## config.mk

```make
export PLATFORM = ihp-sg13g2
export DESIGN_NAME = fetch_unit
export DESIGN_NICKNAME = d
export VERILOG_FILES = /design/src/rtl/fetch_unit_pkg.sv /design/src/rtl/fetch_unit_pc_counter.sv /design/src/rtl/fetch_unit.sv
export SDC_FILE = /design/constraint.sdc
export NUM_CORES = 1
export LEC_CHECK = 0
export ABC_AREA = 1
export BUFFER_PORTS_ARGS = -buffer_cell sg13g2_buf_4
export CORE_AREA = 18 18 81 84
export CTS_BUF_LIST = sg13g2_buf_8 sg13g2_buf_16
export DETAILED_ROUTE_END_ITERATION = 12
export DIE_AREA = 0 0 99 102
export MAX_ROUTING_LAYER = Metal4
export PLACE_DENSITY = 0.67
export SYNTH_ARGS = -nofsm -noshare
export SYNTH_HDL_FRONTEND = slang
export SYNTH_HIERARCHICAL = 1
export SYNTH_SLANG_ARGS = --single-unit
```

## constraint.sdc

```tcl
create_clock -name clk -period 1.26 [get_ports clk]
set_input_delay 0.126 -clock clk [delete_from_list [all_inputs] [get_ports clk]]
set_output_delay 0.126 -clock clk [all_outputs]
set_load 0.005 [all_outputs]
```

## src/rtl/fetch_unit_pkg.sv

```systemverilog
// fetch_unit_pkg: shared opcode type and widths for the VeriRISC fetch stage
package fetch_unit_pkg;
  localparam int OPC_W = 3;
  localparam int ICOUNT_W = 16;
  typedef enum logic [OPC_W-1:0] {HLT, SKZ, ADD, AND, XOR, LDA, STO, JMP} opcode_t;
endpackage

```

## src/rtl/fetch_unit_pc_counter.sv

```systemverilog
// pc_counter: loadable wrapping program counter, load takes priority over enable
module pc_counter #(
  parameter int W = 5
) (
  input  logic         clk,
  input  logic         rst_,
  input  logic         load,
  input  logic         enable,
  input  logic [W-1:0] data,
  output logic [W-1:0] count
);
  always_ff @(posedge clk or negedge rst_)
    if (!rst_) count <= '0;
    else if (load) count <= data;
    else if (enable) count <= count + 1'b1;
endmodule

```

## src/rtl/fetch_unit.sv

```systemverilog
// fetch_unit: PC/IR fetch stage with sticky halt; optional retired-instruction
// counter enabled by defining FETCH_ICOUNT_EN
module fetch_unit
  import fetch_unit_pkg::*;
#(
  parameter int ADDR_W = 5,
  parameter int DATA_W = 8
) (
  input  logic                clk,
  input  logic                rst_,
  input  logic [DATA_W-1:0]   data_in,
  input  logic                fetch,
  input  logic                load_ir,
  input  logic                inc_pc,
  input  logic                load_pc,
  input  logic                halt,
  output opcode_t             opcode,
  output logic [ADDR_W-1:0]   addr,
  output logic [ADDR_W-1:0]   pc,
  output logic [DATA_W-1:0]   ir,
  output logic                halted,
  output logic [ICOUNT_W-1:0] icount
);
  if (DATA_W != ADDR_W + OPC_W) begin : g_bad_width
    $error("fetch_unit: DATA_W must equal ADDR_W+3");
  end
  logic frozen, take_ir;
  // a halt strobe freezes state on the very edge it is seen
  assign frozen  = halted | halt;
  assign take_ir = load_ir & ~frozen;
  pc_counter #(.W(ADDR_W)) u_pc (
    .clk    (clk),
    .rst_   (rst_),
    .load   (load_pc & ~frozen),
    .enable (inc_pc & ~frozen),
    .data   (ir[ADDR_W-1:0]),
    .count  (pc)
  );
  always_ff @(posedge clk or negedge rst_)
    if (!rst_) begin
      ir     <= '0;
      halted <= 1'b0;
    end else begin
      if (take_ir) ir <= data_in;
      if (halt) halted <= 1'b1;
    end
  assign opcode = opcode_t'(ir[DATA_W-1 -: OPC_W]);
  assign addr   = fetch ? pc : ir[ADDR_W-1:0];
`ifdef FETCH_ICOUNT_EN
  always_ff @(posedge clk or negedge rst_)
    if (!rst_) icount <= '0;
    else if (take_ir && icount != '1) icount <= icount + 1'b1;
`else
  assign icount = '0;
`endif
endmodule

```

======== Word-level counts from Yosys, hierarchy flattened ========
Cells that the tools add are included.
word-level totals
  register bits ........................... 14
  output and inout port bits .............. 38
cells by class
  add/sub/neg operators ................... 1
  muxes and demuxes ....................... 3
  bitwise operators ....................... 5
  reductions and logical operators ........ 1
operators with widths
  kind                 count
  $mux 5               3
  $add 5x1->5 const B  1
  $and 1x1->1          3
  $reduce_bool 2->1    1
  $not 1->1            1
  $or 1x1->1           1

======== Depth between registers and ports, before layout ========
Gate-level depths: netlist of run 1.
  word-level depth ........................ 5
  depth in mapped cells ................... 8
  gate-level depth less buffers ........... 8

======== Modules after synthesis ========
The synthesis of run 1 kept the hierarchy.
modules (own cells, without submodules)
  module      instances  cells each  area each (um2)
  fetch_unit  1          64          918.1
  pc_counter  1          33          493.4

======== Worst setup path before layout of run 1 ========
No wires, ideal clock.
  path type ............................... reg-to-reg
  start ................................... register halted
  end ..................................... register u_pc.count[1]
  setup time .............................. 129 ps
  arrival time ............................ 845 ps
  required time ........................... 1131 ps
  path slack .............................. 287 ps
  cell stages (with the launch flop) ...... 8
  clock period less this slack ............ 973 ps
  cells stage by stage .................... dfrbpq_1 nor2_2 inv_1 nor2b_1 inv_1 nand2_1 nor2_1 nor3_1
between the ends
  word-level cells in the longest chain between the ends .. 4
  elaborated cells on any way between the ends .. 6
ends and longest elaborated chain
  what                                                line                                source
  start, declared                                     fetch_unit.sv:21                    output logic halted,
  start signal, assigned                              fetch_unit.sv:42                    halted <= 1'b0;
  start signal, assigned                              fetch_unit.sv:45                    if (halt) halted <= 1'b1;
  $or 1x1->1 *                                        fetch_unit.sv:29                    assign frozen = halted | halt;
  $not 1->1 *                                         fetch_unit.sv:34, fetch_unit.sv:35
  $and 1x1->1 (on tied branches)                      fetch_unit.sv:34, fetch_unit.sv:35
  $mux 5 / $reduce_bool 2->1 (equally long branches)  n/a
  end signal, assigned                                fetch_unit_pc_counter.sv:14         else if (load) count <= data;
  end signal, assigned                                fetch_unit_pc_counter.sv:15         else if (enable) count <= count + 1'b1;
  end, declared                                       fetch_unit_pc_counter.sv:10         output logic [W-1:0] count
Mark *: on every way between the ends. The rest lies on a longest branch, timed or not.
A chain may end at the register's enable or synchronous reset.

======== Worst setup path after layout of run 1 ========
  start ................................... register halted
  end ..................................... register u_pc.count[4]
Same word-level chain as after synthesis.

==> results of run 1 <==
kinds of logic (layout without fill, tap and decap cells):
group / Yosys count / in the layout / share of synthesized area, %
XOR/XNOR: 2 / 2 / 2.06
AND/OR/NAND/NOR: 43 / 43 / 25.3
flip-flops: 14 / 14 / 48.6
buffers and inverters: 25 / 47 / 12.2
other: 1 / 16 / 0.514
AO/OA/AOI/OAI: 7 / 7 / 4.88
multiplexers: 5 / 5 / 6.43
how the worst max path moves through the flow:
stage | slack (ns) | to | cells past startpoint | start
after floorplan | 0.29 | u_pc/count[1]$_DFFE_PN0P_ | 7 | halted$_DFFE_PN0P_
after global placement | 0.28 | u_pc/count[1]$_DFFE_PN0P_ | 7 | halted$_DFFE_PN0P_
after detailed placement | 0.20 | u_pc/count[4]$_DFFE_PN0P_ | 8 | halted$_DFFE_PN0P_
after CTS | 0.17 | u_pc/count[4]$_DFFE_PN0P_ | 8 | halted$_DFFE_PN0P_
after global routing | 0.11 | u_pc/count[4]$_DFFE_PN0P_ | 7 | halted$_DFFE_PN0P_
final | 0.28 | u_pc/count[4]$_DFFE_PN0P_ | 7 | halted$_DFFE_PN0P_
power groups by stage:
stage	combinational, W	sequential (W)	clock (W)
6_report	0.000170	0.000677	0.000278
5_1_grt	0.000187	0.000683	0.000301
4_1_cts	0.000171	0.000678	0.000285
3_5_place_dp	0.000170	0.000683	0
3_3_place_gp	0.000168	0.000682	0
2_1_floorplan	0.0000652	0.000675	0
metrics by stage:
stage	setup slack (ns)	util (%)	cell area, sq um
floorplan	0.287	-	1520
global placement	0.284	47.9	1920
detailed placement	0.196	47.9	1920
CTS	0.175	49.6	1990
global route	0.111	49.7	1990
finish	0.276	49.7	1990
cell usage in the layout (no fill, tap or decap):
cell,n
nor2b_1,1
nand2_1,20
nand3_1,10
a22oi_1,3
dfrbpq_1,14
nor2_2,1
nand2_2,3
buf_8,3
xor2_1,1
nor2b_2,2
xnor2_1,1
buf_1,3
nor2_1,4
mux2_1,5
a21oi_1,2
inv_1,5
tielo,16
o21ai_1,2
nor3_1,2
buf_4,36
worst max-delay path: stages (launching register included):
cell	delay, ns
dfrbpq_1	0.18
nor2_2	0.10
inv_1	0.08
nor2b_1	0.14
nand2_1	0.15
inv_1	0.07
nand3_1	0.10
nand2_1	0.05
repair_timing:
item,CTS,global route
gates resized for setup,0,1
endpoints found under the setup margin,0,1
endpoints found under the hold margin,0,0
cell type report:
| cell class | instances | area, sq um |
|---|---|---|
| Fill cell | 246 | 2020 |
| Sequential cell | 14 | 686 |
| Multi-Input combinational cell | 57 | 550 |
| Timing Repair Buffer | 39 | 544 |
| Tie cell | 16 | 116 |
| Clock buffer | 3 | 70.8 |
| Inverter | 5 | 27.2 |
routing by layer:
| layer | up-vias | routed length, um | track usage, % |
|---|---|---|---|
| Metal4 | 0 | 139 | 0.329 |
| Metal2 | 281 | 1770 | 12.3 |
| Metal3 | 20 | 1410 | 7.10 |
| Metal5 | - | 0 | - |
| Metal1 | 367 | - | - |
sequential cells by signal (all words and copies together), names as in the netlist:
name	count
u_pc/count	5
halted	1
ir	8
==> run summary, run 1 <==
pwr dens = 564 nW/um^2
root buffer cell = buf_8
CTS tree = built
Arr. time, crit path = 0.99 ns
share of cells above drive strength 1 = 33.6%
largest area contributor in the netlist = dfrbpq_1
Cell Count, Final, Fillers Out = 134
initial core utilization = 35.2%
Max IR drop VDD = 3740 uV
final antenna-violating net count = 0
DR vias/cell = 4.99
number of diodes = 0
dpl cells = 131
die footprint = 10,100 sq um
Die W = 99 um
overall power = 0.00113 W
post-CTS setup buffers = 0
Net Sw Power = 0.000191 W
max-slew violations = 0
HPWL after DPL = 2.81 mm
reg2reg setup slack = 0.28 ns
Worst Hold Class = in2reg
Setup Total Neg Slack = 0 ns
Final setup viols = 0
Static Leak = 138 nW
share of the synthesized area in the top cell type = 48.6%
largest net degree at the start of global routing = 9
global-route wire length before repair = 5.06 mm
Clk Latency, worst-skew pair = 0.13 ns
grt ovf = 0
most frequent cells after synthesis = 20 x buf_1, 20 x nand2_1, 14 x dfrbpq_1
switch share = 17.0%
Worst-Margin Slew = 0.196 ns
area grow syn2layout = 41.3%
Flop pwr share = 60.2%
cts hold-fix bufs = 0
CTS max path bufs = 2
final wirelength = 3.32 mm
nets = 151
htree depth = 1
core area = 4010 sq um
highest achievable clock rate = 1020 MHz
Gate power share = 15.1%
CTS Buf Count = 3
Reg-to-Reg Start = halted$_DFFE_PN0P_
max-fanout violation count = 0
Crit. End Element = register
Yosys Warn Count = 4
RSZ-0062 raised after global routing = no
Final min period = 0.984 ns
cell depth of the worst min-delay path = 3
main area contributors after synthesis = dfrbpq_1 49%, buf_1 10%, nand2_1 10%
Vias = 668
Hold Slack = 0.169 ns
startpoint types = register
synth unique cells = 18
Hold Path End = ir[0]$_DFFE_PN0P_
Final Cycle Share = 78.1%
hold path startpoint = data_in[0]
Buffers on Ports = 36
Cell Area, Synth = 1410 sq um
register area share after synthesis = 48.6%
WS Path Type = reg2reg
First DRT Iteration DRCs = 42
Pre-antenna DRT Iters = 5
reg2reg end = u_pc/count[4]$_DFFE_PN0P_
Well-Tap Cells = 0
Max-cap violations = 0
Mapped Cells = 97
final setup skew = 0.000512 ns
Top Ports = 53
Worst-path clk slew = 0.03 ns
All-Layer GR Usage = 6.62%
drc violations = 0
Slew headroom = 92.2%
DR WL/cell = 24.8 um
vias in the first global route = 716
GP Congestion = 0.655
Die H = 102 um
Worst Reg-to-Reg Cells = 7
status = finished clean
flops & latches, synth = 14
syn_area_per_cell = 14.6 sq um
Top FF cell, synth = dfrbpq_1
row cnt = 17
CP max FO = 5
clk sink count = 14
final hold violations = 0
P_int = 0.000934 W
initial antenna violation count = 0
Clk pwr share = 24.7%
Crit path required time = 1.27 ns
Note: power is estimated with default switching activity, not from simulation.
==> inputs of run 2 (changes only) <==
--- a/config.mk
+++ b/config.mk
@@ -5,14 +5,14 @@
 export SDC_FILE = /design/constraint.sdc
 export NUM_CORES = 1
 export LEC_CHECK = 0
-export ABC_AREA = 1
+export ABC_AREA = 0
 export BUFFER_PORTS_ARGS = -buffer_cell sg13g2_buf_4
 export CORE_AREA = 18 18 81 84
 export CTS_BUF_LIST = sg13g2_buf_8 sg13g2_buf_16
 export DETAILED_ROUTE_END_ITERATION = 12
 export DIE_AREA = 0 0 99 102
 export MAX_ROUTING_LAYER = Metal4
-export PLACE_DENSITY = 0.67
+export PLACE_DENSITY = 0.65
 export SYNTH_ARGS = -nofsm -noshare
 export SYNTH_HDL_FRONTEND = slang
 export SYNTH_HIERARCHICAL = 1
==> constraint.sdc (replaced) <==
create_clock -name clk -period 1 [get_ports clk]
set_input_delay 0.1 -clock clk [delete_from_list [all_inputs] [get_ports clk]]
set_output_delay 0.1 -clock clk [all_outputs]
set_load 0.005 [all_outputs]
==> run summary, run 2 <==
final wirelength = 2.97 mm (-11%)
Die H = 102 um (unchanged)
share of the synthesized area in the top cell type = 51.6% (+3.0 points)
Final setup viols = 0 (unchanged)
Max stage delay on crit path = 0.18 ns (about the same)
Crit. End Element = register
HPWL after DPL = 2.57 mm (-8.6%)
startpoint types = register
max-fanout violation count = 0 (unchanged)
highest achievable clock rate = 1070 MHz (+5.3%)
highest-count cells in the layout ignoring fill and taps = 36 x buf_4, 16 x tielo, 14 x dfrbpq_1
die footprint = 10,100 sq um (unchanged)
RSZ-0062 raised after global routing = no
clk sink count = 14 (unchanged)
# fillers = 239 (-2.8%)
most common cell in the netlist = buf_1
Reg-to-Reg Start = halted$_DFFE_PN0P_
CP max stage cell = dfrbpq_1
Worst Reg-to-Reg Cells = 6 (-1)
reg2reg end = u_pc/count[4]$_DFFE_PN0P_
global route hottest layer = Metal2
Max-cap violations = 0 (unchanged)
Metal3 Track Usage GR = 6.13% (-0.97 points)
Slew headroom = 93.6% (+1.4 points)
area grow syn2layout = 44.6%
hold path startpoint = data_in[3]
post-layout util = 48.0% (-1.8 points)
Final min period = 0.934 ns (-0.0498 ns)
status = finished clean
Pre-antenna DRT Iters = 4 (-1)
GRT Metal4 Usage = 0% (-0.33 points)
Worst-path clk slew = 0.03 ns (about the same)
All-Layer GR Usage = 5.77% (-0.85 points)
vias in the first global route = 592 (-17%)
initial antenna violation count = 0 (unchanged)
largest net degree at the start of global routing = 9 (unchanged)
cts hold-fix bufs = 0 (unchanged)
nets = 129 (-15%)
CTS Buf Count = 3 (unchanged)
GRT Metal2 Usage = 11.1% (-1.2 points)
Clk Latency, worst-skew pair = 0.13 ns (about the same)
CP Cell Sequence = nor2_2, and2_1, nand4_1, buf_2, or4_1, nand3_1
final hold violations = 0 (unchanged)
share of cells above drive strength 1 = 40.2% (+6.6 points)
main area contributors after synthesis = dfrbpq_1 52%, mux2_1 18%, buf_1 11%
Cell Area, Synth = 1330 sq um (-5.8%)
final setup skew = 0.00103 ns (+0.000516 ns)
register area share after synthesis = 51.6% (+3.0 points)
DR WL/cell = 26.5 um (+6.8%)
synth unique cells = 18 (unchanged)
Worst Hold Class = in2reg
largest area contributor in the netlist = dfrbpq_1
drc violations = 0 (unchanged)
max-slew violations = 0 (unchanged)
grt ovf = 0 (unchanged)
GP Congestion = 0.665 (+1.5%)
Well-Tap Cells = 0 (unchanged)
Top FF cell, synth = dfrbpq_1
Yosys Warn Count = 4 (unchanged)
Buffers on Ports = 36 (unchanged)
max FFs per register = 8 (unchanged)
reg2reg setup slack = 0.07 ns (-0.21 ns)
number of diodes = 0 (unchanged)
Worst-Margin Slew = 0.160 ns (-0.0359 ns)
row cnt = 17 (unchanged)
First DRT Iteration DRCs = 24 (-43%)
root buffer cell = buf_8
Mapped Cells = 74 (-24%)
Static Leak = 145 nW (+4.5%)
htree depth = 1 (unchanged)
Arr. time, crit path = 0.94 ns (-0.05 ns)
Setup Total Neg Slack = 0 ns (unchanged)
biggest regs = ir x8, u_pc/count x5, halted x1
flops & latches, synth = 14 (unchanged)
most frequent cells after synthesis = 20 x buf_1, 14 x dfrbpq_1, 13 x mux2_1
syn_area_per_cell = 18.0 sq um (+23%)
CP max FO = 4 (-1)
crit path buf inv count = 1 (-1)
CTS tree = built
final antenna-violating net count = 0 (unchanged)
Final Cycle Share = 93.4% (+15 points)
Hold Path End = ir[3]$_DFFE_PN0P_
WS Path Type = reg2reg
global-route wire length before repair = 4.32 mm (-15%)
CTS max path bufs = 2 (unchanged)
Crit path required time = 1.01 ns (-0.26 ns)
Top Ports = 53 (unchanged)
initial core utilization = 33.2% (-2.0 points)
Vias = 530 (-21%)
DR vias/cell = 4.73 (-5.1%)
CP top delay family = simple AND/OR/NAND/NOR gates
Die W = 99 um (unchanged)
Max IR drop VDD = 4750 uV (+27%)
pwr dens = 702 nW/um^2 (+24%)
cell depth of the worst min-delay path = 2 (-1)
core area = 4010 sq um (unchanged)
most common cell after layout, fill and taps aside = buf_4
Largest Register = ir
[run 2: kinds of logic (layout without fill, tap and decap cells)]
family / count (synthesis) / after routing / share of synthesized area (%)
compound gates: 5 / 5 / 3.54
xor+xnor: 4 / 4 / 4.37
buf+inv: 22 / 45 / 11.7
flops: 14 / 14 / 51.6
mux: 13 / 13 / 17.7
other cells: 1 / 16 / 0.546
simple gates: 15 / 15 / 10.5
[run 2: metrics by stage]
step                      cell area, sq um  cells  hold slack, ns  total power, W  setup WS (ns)
after global placement                1840    108           0.294         0.00101          0.102
after global routing                  1920    112           0.157         0.00140         0.0270
final                                 1920    112           0.163         0.00135         0.0660
after detailed placement              1840    108           0.295         0.00102         0.0685
after CTS                             1910    111           0.158         0.00136         0.0274
after floorplan                       1440     89           0.197        0.000891         0.0820
[run 2: where the power goes]
part           internal [W]  switching (W)
Sequential         0.000797      0.0000306
Combinational      0.000124      0.0000570
Clock              0.000221       0.000120
[run 2: timing repair]
item	CTS	global route
gates resized for setup	0	2
endpoints found under the setup margin	0	5
setup buffers	0	1
[run 2: cell type report]
type	instances	area (sq um)	area share, %
multi-input combinational	37	483	25.1
inverter	2	10.9	0.566
timing repair buffer	40	557	29.0
sequential	14	686	35.7
tie	16	116	6.04
clock buffer	3	70.8	3.68
[run 2: worst max path at each step]
stage | startpoint | end | slack, ns | depth (start not counted)
floorplan | halted$_DFFE_PN0P_ | u_pc/count[4]$_DFFE_PN0P_ | 0.08 | 5
CTS | halted$_DFFE_PN0P_ | u_pc/count[4]$_DFFE_PN0P_ | 0.03 | 5
detailed placement | halted$_DFFE_PN0P_ | u_pc/count[4]$_DFFE_PN0P_ | 0.07 | 5
finish | halted$_DFFE_PN0P_ | u_pc/count[4]$_DFFE_PN0P_ | 0.07 | 6
global route | halted$_DFFE_PN0P_ | u_pc/count[4]$_DFFE_PN0P_ | 0.03 | 6
global placement | halted$_DFFE_PN0P_ | u_pc/count[4]$_DFFE_PN0P_ | 0.10 | 5
[run 2: worst reg2reg max path, delay by kind of cell, from the launching register on]
kind / cells / stage delay (ns)
buf+inv: 1 / 0.12
flops: 1 / 0.18
simple gates: 5 / 0.51
[run 2: layer usage]
layer,part of all wire [%],routed length [um],up-vias
Metal4,0.20,6,0
Metal3,41,1210,2
Metal1,-,-,304
Metal2,59,1750,224
Metal5,0,0,-
